$ cat config.mk
export PLATFORM = ihp-sg13g2
export DESIGN_NAME = bin_to_decimal_2digit
export DESIGN_NICKNAME = d
export VERILOG_FILES = /design/src/rtl/bin_to_decimal_2digit.sv
export SDC_FILE = /design/constraint.sdc
export NUM_CORES = 1
export LEC_CHECK = 0
export BUFFER_PORTS_ARGS = -buffer_cell sg13g2_buf_4
export CAP_MARGIN = 20
export CELL_PAD_IN_SITES_DETAIL_PLACEMENT = 0
export CELL_PAD_IN_SITES_GLOBAL_PLACEMENT = 1
export CORE_AREA = 20 20 83 86
export CTS_BUF_LIST = sg13g2_buf_4 sg13g2_buf_8
export DETAILED_ROUTE_END_ITERATION = 16
export DIE_AREA = 0 0 103 106
export HOLD_SLACK_MARGIN = 0.02
export PLACE_DENSITY = 0.74
export SETUP_SLACK_MARGIN = 0.2
export SYNTH_ARGS = -nofsm -noshare
export SYNTH_HDL_FRONTEND = slang
export SYNTH_SLANG_ARGS = --single-unit
$ cat constraint.sdc
create_clock -name clk_i -period 1.7 [get_ports clk_i]
set_clock_uncertainty 0.2 [all_clocks]
set_input_delay 0.425 -clock clk_i [delete_from_list [all_inputs] [get_ports clk_i]]
set_output_delay 0.425 -clock clk_i [all_outputs]
set_load 0.02 [all_outputs]
$ cat src/rtl/bin_to_decimal_2digit.sv
// bin_to_decimal_2digit
// Converts an unsigned 8-bit value into two registered BCD digits (tens, units)
// for the scoreboard display. Inputs above 99 saturate to "99".
// Latency is one clock. Reset is synchronous and active-high.

module bin_to_decimal_2digit (
  input  logic       clk_i,
  input  logic       rst_i,
  input  logic [7:0] bin_input,
  output logic [3:0] zehner,
  output logic [3:0] einer
);

  logic [6:0] value_clamped;
  logic [6:0] tens_times_ten;
  logic [3:0] zehner_d;
  logic [3:0] zehner_q;
  logic [3:0] einer_d;
  logic [3:0] einer_q;

  // Clamp to 0..99, pick the tens digit by range comparison, then derive units
  always_comb begin
    value_clamped  = (bin_input > 8'd99) ? 7'd99 : bin_input[6:0];
    zehner_d       = '0;
    for (int unsigned i = 1; i < 10; i++) begin
      if (value_clamped >= 7'(10 * i)) begin
        zehner_d = 4'(i);
      end
    end
    // 10*tens as 8*tens + 2*tens, so no multiplier is inferred
    tens_times_ten = 7'({zehner_d, 3'b000}) + 7'({zehner_d, 1'b0});
    einer_d        = 4'(value_clamped - tens_times_ten);
  end

  // Output digit registers with synchronous reset
  always_ff @(posedge clk_i) begin
    if (rst_i) begin
      zehner_q <= '0;
      einer_q  <= '0;
    end else begin
      zehner_q <= zehner_d;
      einer_q  <= einer_d;
    end
  end

  assign zehner = zehner_q;
  assign einer  = einer_q;

endmodule

=== Word-level counts from Yosys, hierarchy flattened ===
Cells that the tools add are included.

* Mux-type cells: 10
* Equal/unequal tests: 0
* Bitwise logic cells: 0
* Add/subtract/negate cells: 2
* Order comparisons: 10
* Shift operators: 0
* Div/mod/pow operators: 0
* Reduce and logical (&&, ||, !) cells: 0
* Multiply operators: 0

{| class="wikitable"
|+ Operator list
! operator !! number
|-
| $mux W4 || 8
|-
| $ge A7 B6 Y1 const B || 3
|-
| $ge A7 B7 Y1 const B || 3
|-
| $ge A7 B5 Y1 const B || 2
|-
| $gt A8 B7 Y1 const B || 1
|-
| $ge A7 B4 Y1 const B || 1
|-
| $mux W7 || 1
|-
| $add A4 B4 Y4 || 1
|-
| $sub A4 B4 Y4 || 1
|-
| $mux W1 || 1
|}

* Register bits: 8
* RAM bits: 0
* Input bits: 10
* Output and inout bits: 8
* Memories: 0
* Word-level logic and storage cells: 24
* Bits in latches: 0
* Bits in read-only memories: 0

=== Logic depth before layout (Yosys ltp) ===
Gate-level depths: netlist of run 1.

* Depth after elaboration: 14
* Depth in mapped cells: 7
* Mapped depth without buffers: 6

=== Least setup slack after synthesis of run 1 ===
No wires, ideal clock.

* Path kind: in2reg
* From: input port bin_input[4]
* To: register einer_q[2], in the netlist einer[2]
* Data required time: 1378 ps
* Setup slack: 144 ps
* Data arrival time: 1234 ps
* Buffers on the path: 0
* Stages on the path: 6
* Setup time: 122 ps
* Cells stage by stage: nor2b_2 > mux2_2 > a221oi_1 > mux2_1 > a21o_1 > a21oi_1

* Longest elaborated chain between the ends: 14
* Elaborated cells between the ends (all ways): 22
* Classes of those cells: add/sub: 2; order compare: 10; mux: 10

{| class="wikitable"
|+ Ends and longest elaborated chain
! element !! line !! source
|-
| from (decl) || 9 || <nowiki>input logic [7:0] bin_input,</nowiki>
|-
| $gt A8 B7 Y1 || 23 || <nowiki>value_clamped = (bin_input > 8'd99) ? 7'd99 : bin_input[6:0];</nowiki>
|-
| $mux W7 (*) || 23 ||
|-
| $ge A7 B4 Y1 || 26 || <nowiki>if (value_clamped >= 7'(10 * i)) begin</nowiki>
|-
| $mux W1 || 26 ||
|-
| $mux W4 (8 in a row) || 26 ||
|-
| $add A4 B4 Y4 || 31 || <nowiki>tens_times_ten = 7'({zehner_d, 3'b000}) + 7'({zehner_d, 1'b0});</nowiki>
|-
| $sub A4 B4 Y4 (*) || 32 || <nowiki>einer_d = 4'(value_clamped - tens_times_ten);</nowiki>
|-
| to (signal assigned) || 42 || <nowiki>einer_q <= einer_d;</nowiki>
|-
| to (decl) || 19 || <nowiki>logic [3:0] einer_q;</nowiki>
|}

Mark *: on every way between the ends. The rest lies on a longest branch, timed or not.
A chain may end at the register's enable or synchronous reset.

=== Worst setup path in the final report of run 1 ===
Ends and elaborated chain as after synthesis.

==> results of run 1 <==
## worst max-delay path, delay by kind of cell
family | cells | cell delay, ns
compound gates | 3 | 0.35
buf+inv | 1 | 0.05
mux | 2 | 0.41
simple gates | 1 | 0.11
## sequential cells by signal, summed over array words and instances, names as in the netlist
register  count
einer         4
zehner        4
## cell type report
type	count	share of cell area, %
Multi-Input combinational cell	67	43.7
Sequential cell	8	24.2
Timing Repair Buffer	27	24.2
Tie cell	8	3.58
Clock buffer	3	2.69
Inverter	5	1.68
## placed cells by master, fill, tap and decap left out, types with 3 or more instances in the layout
master	n
dfrbpq_1	8
nand2_1	7
buf_4	19
o21ai_1	7
nor2_1	8
a221oi_1	3
tiehi	8
a21oi_2	4
inv_1	5
nor3_1	3
nor2b_1	3
nor2b_2	3
a21oi_1	8
buf_1	7
nand3_1	4
## power by group through the flow
stage | logic [mW] | registers [mW] | clock network (mW)
after floorplan | 0.0598 | 0.281 | 0
final | 0.117 | 0.271 | 0.102
after detailed placement | 0.104 | 0.274 | 0
after global placement | 0.104 | 0.273 | 0
after global routing | 0.129 | 0.272 | 0.112
after CTS | 0.109 | 0.271 | 0.105
## cells by family (layout without fill, tap and decap cells)
kind of cell	count (synthesis)	after routing	share of synthesized area [%]
other	1	8	0.608
xor gates and xnor gates	2	2	2.43
DFF	8	8	32.8
AOI/OAI and AO/OA	26	26	22.5
and+or+nand+nor	36	36	26.7
buffers and inverters	10	35	10.2
muxes	3	3	4.71
## Yosys cell counts (3+ instances only)
cell,number,share of area (%)
nor2b_1,5,3.8
a221oi_1,3,3.6
o21ai_1,7,5.3
nor2_1,8,4.9
inv_1,5,2.3
buf_8,3,5.9
nor3_1,3,2.3
dfrbpq_1,8,33
nand2_1,7,4.3
nand3_1,4,3.0
a21oi_1,11,8.4
## what timing repair did
item	in CTS	in global routing
setup buffers	2	0
pin swaps	1	9
setup endpoints to repair	1	3
gates resized for setup	2	11
## metal layers
metal | global-route usage, % | share of wire, % | vias to the layer above
Metal5 | 0 | 0 | -
Metal2 | 8.64 | 53 | 293
Metal1 | - | - | 364
Metal3 | 4.77 | 43 | 23
Metal4 | 0.230 | 4.8 | 0
## through the flow
step	cells	hold WS, ns	power [mW]	instance area [sq um]
after floorplan	93	0.278	0.341	1240
after global placement	113	0.384	0.377	1460
after detailed placement	113	0.385	0.378	1460
after CTS	118	0.216	0.486	1550
after global routing	118	0.222	0.513	1620
final	118	0.219	0.490	1620
## final timing paths
path	depth (start not counted)	to	from	slack (ns)
max	7	einer[2]	bin_input[4]	0.19
min	2	einer[0]	rst_i	0.22
==> impl_metrics.csv, run 1 <==
group,metric,value,unit
placement,numPortBuffers,17,
detailed_routing,wl_metal4,116,microns
synth,netlist_area,1190,sq um
power,sequentialPowerShare,55.4,%
detailed_routing,num_vias,680,
finish,final_core_util,42.9,%
timing,finalWorstPathRequiredPeriod,1.51,ns
floorplanning,total_die_area,10900,sq um
worst_hold_path,hp-class,"input pin to flop",
grt,number_of_antenna_violations_at_the_first_check_in_global_routing,0,
grt,grt_first_pass_wirelength,4.05,mm
clock_network,cts_hold_buf,0,
grt,grt_max_degree,9,
placement,place_hpwl,1.86,mm
finish,syn_to_final_growth,35.7,%
critical_path,timing.critical_path.slowest_cell_delay,0.21,ns
clock_network,tritoncts,"done",
finish,nets,130,
clock_network,cts-root-to-sink-buffers,2,
power,cellPowerDensity,302,nW/um^2
critical_path,worstPathArrival,1.35,ns
power,leakage,145,nW
detailed_routing,wirelength_per_cell,20.6,microns
synth,syn_area_per_cell,13.9,sq um
timing,finalHoldViolations,0,
detailed_routing,post_route_drc_violation_count,0,
detailed_routing,drtAntennaViolNets,0,
synth,yosysUniqueCellTypes,28,
detailed_routing,drt-pass1-iter-count,4,
power,p_comb_share,23.9,%
timing,fanout_violations,0,
clock_network,clk_pin_slew_worst_paths,0.03,ns
timing,final.setup.tns,0,ns
grt,globalRouteTotalUtil,3.26,%
floorplanning,floorplan.die.width,103,microns
floorplanning,design.portCount,18,
floorplanning,floorplan.initialDensity,31.6,%
timing,timing.slew.headroom,91.5,%
timing,rsz0062_at_grt,"true",
detailed_routing,metal3_wirelength,1.03,mm
status,run_status,"finished, final reports clean",
synth,synthesis.instances,86,
finish,multiInputGateArea,708,sq um
timing,worst_slew_pin_slew,0.213,ns
synth,synth_seq_area_share,32.8,%
detailed_routing,routed_via_density,5.76,
floorplanning,rows,16,
timing,setup_viol,0,
timing,timing.final.max_slew_violations,0,
clock_network,clock_tree.htree_level_count,1,
power,total_switching_power,0.0971,mW
timing,fin_ws,0.192,ns
finish,number_of_diodes_added_for_antenna_fixing,0,
finish,num-fill-cells,240,
detailed_routing,metal2_length,1.28,mm
floorplanning,core-area,3770,sq um
critical_path,slowest_stage,"mux2_1",
clock_network,clock_sinks,8,
timing,final_cycle_share,88.7,%
detailed_routing,first_iter_violations,41,
placement,gp_congestion,0.478,
finish,final_layout_size_suffix_gt1_share,28.0,%
critical_path,path_cells,"buf_16, nor2b_2, mux2_2, a221oi_1, mux2_1, a21o_1, a21oi_1",
grt,gr-total-overflow,0,
clock_network,clockRootBuffer,"buf_4",
critical_path,setup.worst_path.end_class,"flop",
critical_path,crit_required,1.54,ns
power,internal_power,0.393,mW
critical_path,crit_path_start_kind,"input pin",
power,clockPowerShare,20.8,%
grt,grt_pass1_vias,721,
floorplanning,tapcell.inserted,0,
clock_network,tritoncts_buffers,3,
job,timing.max_cap.violations,0,
synth,postSynthRegisterBits,8,
synth,synthFlopType,"dfrbpq_1",
detailed_routing,wl,2.43,mm
critical_path,crit_fanout,3,
synth,number_of_warnings_printed_during_yosys_synthesis,1,
power,p_sw_share,19.8,%
critical_path,worstSetupPathType,"input pin to flop",
finish,layout.area.seq,392,sq um
power,vdd_ir_drop_max,0.00233,V
timing,timing.fmax,0.663,GHz
placement,detailedPlace.worstSlack,0.00908,ns
floorplanning,die_h,106,microns
Note: power is estimated with default switching activity, not from simulation.
==> inputs of run 2 (changes only) <==
--- a/config.mk
+++ b/config.mk
@@ -15,6 +15,7 @@
 export DIE_AREA = 0 0 103 106
 export HOLD_SLACK_MARGIN = 0.02
 export PLACE_DENSITY = 0.74
+export REMOVE_ABC_BUFFERS = 1
 export SETUP_SLACK_MARGIN = 0.2
 export SYNTH_ARGS = -nofsm -noshare
 export SYNTH_HDL_FRONTEND = slang
==> run 2 against run 1 <==
Against the previous run: critical path depth unchanged; global-route usage decreased by 0.22 points; die area unchanged; first-iteration DRC count increased by 12%; routed wire length decreased by 3.1%; critical path type unchanged; highest routed layer unchanged.
==> impl_metrics.csv, run 2 (synthesis gave the netlist of run 1 again) <==
group,metric,value,unit
status,run_status,"finished, final reports clean",
grt,gr-total-overflow,0,
grt,grt_pass1_vias,629,
timing,fanout_violations,0,
clock_network,clock_sinks,8,
job,timing.max_cap.violations,0,
detailed_routing,route.top_layer_used,"Metal4",
finish,nets,134,
timing,timing.final.max_slew_violations,0,
floorplanning,design.portCount,18,
detailed_routing,drt-pass1-iter-count,4,
timing,worst_slew_pin_slew,0.187,ns
timing,timing.fmax,0.674,GHz
timing,setup_viol,0,
timing,finalHoldViolations,0,
power,vdd_ir_drop_max,0.000523,V
finish,syn_to_final_growth,31.9,%
worst_hold_path,hp-class,"input pin to flop",
clock_network,clock_tree.htree_level_count,1,
placement,numPortBuffers,17,
critical_path,crit_fanout,5,
clock_network,cts_hold_buf,0,
finish,final_layout_size_suffix_gt1_share,20.5,%
detailed_routing,wirelength_per_cell,19.3,microns
detailed_routing,metal3_wirelength,1.15,mm
floorplanning,floorplan.die.width,103,microns
critical_path,crit_required,1.54,ns
detailed_routing,post_route_drc_violation_count,0,
clock_network,clockRootBuffer,"buf_4",
finish,top_library_cells_by_usage_in_the_layout_fill_and_taps_aside,"buf_4 (19), buf_1 (13), a21oi_1 (11)",
detailed_routing,first_iter_violations,46,
clock_network,clk_pin_slew_worst_paths,0.03,ns
finish,number_of_diodes_added_for_antenna_fixing,0,
floorplanning,die_h,106,microns
timing,final_cycle_share,87.2,%
detailed_routing,drtAntennaViolNets,0,
finish,design_area,1570,sq um
finish,most_frequent_standard_cell_in_the_layout_excluding_fill_and_tap_cells,"buf_4",
floorplanning,total_die_area,10900,sq um
placement,place_hpwl,1.91,mm
timing,final.setup.tns,0,ns
clock_network,tritoncts,"done",
floorplanning,floorplan.initialDensity,31.6,%
finish,num-fill-cells,248,
timing,timing.slew.headroom,92.5,%
finish,final_core_util,41.7,%
clock_network,cts-root-to-sink-buffers,2,
placement,gp_congestion,0.515,
floorplanning,rows,16,
grt,grt_first_pass_wirelength,3.66,mm
detailed_routing,wl,2.36,mm
grt,grt_max_degree,9,
detailed_routing,num_vias,682,
floorplanning,core-area,3770,sq um
grt,number_of_antenna_violations_at_the_first_check_in_global_routing,0,
detailed_routing,routed_via_density,5.59,
timing,rsz0062_at_grt,"true",
power,leakage,145,nW
power,design_power_total,0.483,mW
floorplanning,tapcell.inserted,0,
critical_path,worstSetupPathType,"input pin to flop",
critical_path,worstPathArrival,1.32,ns
grt,globalRouteTotalUtil,3.03,%
clock_network,tritoncts_buffers,3,
critical_path,setup.worst_path.end_class,"flop",
detailed_routing,metal2_length,1.16,mm
critical_path,crit_path_start_kind,"input pin",
power,cellPowerDensity,307,nW/um^2
timing,finalWorstPathRequiredPeriod,1.48,ns
detailed_routing,wl_metal4,44,microns
placement,placed_cell_area,1470,sq um
==> run 2: power breakdown <==
group / total, mW / internal (mW) / switching [mW]
logic: 0.110 / 0.0551 / 0.0551
clock network: 0.102 / 0.0643 / 0.0373
registers: 0.271 / 0.269 / 0.00219
total: 0.483 / 0.388 / 0.0946
==> run 2: critical path, stage by stage <==
cell	delay, ns
buf_16	0.05
nor2b_2	0.10
mux2_2	0.19
a221oi_1	0.18
mux2_1	0.20
a21o_1	0.11
a21oi_1	0.06
==> run 2: final timing paths <==
path              slack (ns)         start        to  cells past startpoint
setup / recovery        0.22  bin_input[4]  einer[2]                      7
hold / removal          0.22         rst_i  einer[0]                      2
==> run 2: area by class of cell <==
cell class                      count  area (sq um)  share of cell area [%]
Clock buffer                        3          43.5                    2.76
Inverter                            5          27.2                    1.73
Multi-Input combinational cell     67           673                    42.7
Sequential cell                     8           392                    24.9
Tie cell                            8          58.1                    3.69
Timing Repair Buffer               31           381                    24.2
==> run 2: through the flow <==
| step | hold slack (ns) | worst slack, ns | instances |
|---|---|---|---|
| floorplan | 0.278 | 0.144 | 88 |
| global placement | 0.388 | 0.0193 | 115 |
| detailed placement | 0.387 | 0.0138 | 115 |
| CTS | 0.219 | 0.207 | 120 |
| global route | 0.221 | 0.191 | 122 |
| finish | 0.219 | 0.217 | 122 |
==> run 2: what timing repair did <==
item,in CTS,in global routing
pin swaps,2,3
resized for setup,1,2
endpoints found under the setup margin,2,3
setup buffers,2,2
==> run 2: routing by layer <==
metal / vias to the layer above / GRT usage (%)
Metal5: - / 0
Metal4: 0 / 0
Metal3: 8 / 5.04
Metal2: 299 / 7.45
Metal1: 375 / -
==> inputs of run 3 (changes only) <==
--- a/config.mk
+++ b/config.mk
@@ -9,10 +9,10 @@
 export CAP_MARGIN = 20
 export CELL_PAD_IN_SITES_DETAIL_PLACEMENT = 0
 export CELL_PAD_IN_SITES_GLOBAL_PLACEMENT = 1
-export CORE_AREA = 20 20 83 86
+export CORE_AREA = 18 18 81 84
 export CTS_BUF_LIST = sg13g2_buf_4 sg13g2_buf_8
 export DETAILED_ROUTE_END_ITERATION = 16
-export DIE_AREA = 0 0 103 106
+export DIE_AREA = 0 0 99 102
 export HOLD_SLACK_MARGIN = 0.02
 export PLACE_DENSITY = 0.74
 export REMOVE_ABC_BUFFERS = 1
==> run 3 against run 2 <==
Against the previous run: sequential share of layout area shrank 0.53 points; highest routed layer unchanged; critical path depth is the same; total power increased by 1.0%; core utilization fell by 1.6 points; sequential cell count unchanged; worst hold slack worse by 0.0035 ns; largest cell class unchanged; worst setup slack better by 0.0049 ns; combinational power increased by 4%; die area shrank 7.5%.
==> impl_metrics.csv, run 3 (synthesis gave the netlist of run 1 again) <==
group,metric,value,unit
finish,layout.area.seq,392,sq um
floorplanning,rows,17,
detailed_routing,num_vias,649,
finish,number_of_diodes_added_for_antenna_fixing,0,
critical_path,timing.critical_path.max_delay_family,"multiplexers",
critical_path,crit_path_start_kind,"input pin",
clock_network,clk_pin_slew_worst_paths,0.03,ns
timing,final_cycle_share,87.0,%
worst_hold_path,hp-class,"input pin to flop",
floorplanning,die_h,102,microns
status,run_status,"finished, final reports clean",
timing,timing.slew.headroom,92.0,%
power,vdd_ir_drop_max,0.000619,V
finish,top_library_cells_by_usage_in_the_layout_fill_and_taps_aside,"buf_4 (19), buf_1 (14), a21oi_1 (10)",
critical_path,crit_required,1.54,ns
clock_network,cts-root-to-sink-buffers,2,
grt,grt_max_degree,9,
critical_path,slowest_stage,"mux2_1",
detailed_routing,drt-pass1-iter-count,4,
critical_path,crit_fanout,5,
timing,finalHoldViolations,0,
detailed_routing,wirelength_per_cell,18.5,microns
power,cellPowerDensity,303,nW/um^2
timing,finalWorstPathRequiredPeriod,1.48,ns
floorplanning,floorplan.die.width,99,microns
floorplanning,floorplan.initialDensity,29.8,%
floorplanning,total_die_area,10100,sq um
placement,gp_congestion,0.516,
finish,most_frequent_standard_cell_in_the_layout_excluding_fill_and_tap_cells,"buf_4",
finish,design_area,1610,sq um
power,leakage,159,nW
worst_hold_path,holdPathEnd,"einer[2]",
grt,grt_pass1_vias,653,
grt,gr-total-overflow,0,
placement,numPortBuffers,17,
critical_path,path_cells,"buf_16, nor2b_2, mux2_2, a221oi_1, mux2_1, a21o_1, a21oi_1",
timing,rsz0062_at_grt,"true",
timing,final.setup.tns,0,ns
critical_path,setup.worst_path.end_class,"flop",
finish,multiInputGateArea,682,sq um
clock_network,clockRootBuffer,"buf_4",
grt,number_of_antenna_violations_at_the_first_check_in_global_routing,0,
detailed_routing,post_route_drc_violation_count,0,
clock_network,tritoncts,"done",
critical_path,critical_path_buf_inv_count,1,
worst_hold_path,min-delay-start,"rst_i",
timing,fanout_violations,0,
detailed_routing,first_iter_violations,43,
detailed_routing,wl,2.32,mm
detailed_routing,routed_via_density,5.19,
placement,place_hpwl,1.83,mm
finish,nets,137,
grt,globalRouteTotalUtil,3.24,%
clock_network,clock_sinks,8,
timing,worst_slew_pin_slew,0.200,ns
finish,num-fill-cells,261,
placement,placed_cell_area,1480,sq um
floorplanning,core-area,4010,sq um
worst_hold_path,min_path_cells,2,
floorplanning,tapcell.inserted,0,
floorplanning,design.portCount,18,
finish,final_layout_size_suffix_gt1_share,23.2,%
finish,syn_to_final_growth,34.8,%
timing,setup_viol,0,
clock_network,tritoncts_buffers,3,
critical_path,timing.critical_path.slowest_cell_delay,0.20,ns
timing,timing.fmax,0.676,GHz
clock_network,clock_tree.htree_level_count,1,
critical_path,worstSetupPathType,"input pin to flop",
grt,grt_first_pass_wirelength,3.66,mm
job,timing.max_cap.violations,0,
timing,timing.final.max_slew_violations,0,
detailed_routing,drtAntennaViolNets,0,
critical_path,worstPathArrival,1.32,ns
-- run 3: worst max path at each step --
stage	start	endpoint	slack, ns	depth (start not counted)
floorplan	bin_input[4]	einer[2]	0.14	6
global placement	bin_input[4]	einer[2]	0.02	7
detailed placement	bin_input[4]	einer[2]	0.02	7
CTS	bin_input[4]	einer[2]	0.20	7
global route	bin_input[3]	einer[3]	0.17	8
finish	bin_input[4]	einer[2]	0.22	7
-- run 3: power by group --
group / internal [mW] / switching, mW
logic: 0.0576 / 0.0564
registers: 0.269 / 0.00220
clock network: 0.0643 / 0.0382
total: 0.391 / 0.0968
-- run 3: through the flow --
step                total power, mW  hold WS (ns)  std cells  setup slack, ns  util [%]
global placement              0.378         0.386        116           0.0152      36.8
CTS                           0.483         0.213        121            0.203      38.3
global route                  0.510         0.216        125            0.172      40.1
finish                        0.488         0.216        125            0.222      40.1
detailed placement            0.378         0.383        116           0.0188      36.8
floorplan                     0.326         0.278         88            0.144         -
-- run 3: metal layers --
metal   share of wire (%)  global-route usage, %  wire (microns)
Metal2                 54                   8.09            1260
Metal3                 45                   5.17            1040
Metal4               0.48                      0              11
Metal5                  0                      0               0
-- run 3: layout make-up --
class / instances / share of cell area, %
Timing Repair Buffer: 34 / 25.3
Multi-Input combinational cell: 67 / 42.4
Inverter: 5 / 1.69
Tie cell: 8 / 3.61
Clock buffer: 3 / 2.71
Sequential cell: 8 / 24.4
-- run 3: repair_timing --
| item | 4_1_cts | 5_1_grt |
|---|---|---|
| pin swaps | 1 | 6 |
| endpoints found under the setup margin | 2 | 3 |
| hold buffers | 0 | 0 |
| setup buffers | 2 | 4 |
| gates resized for setup | 0 | 6 |
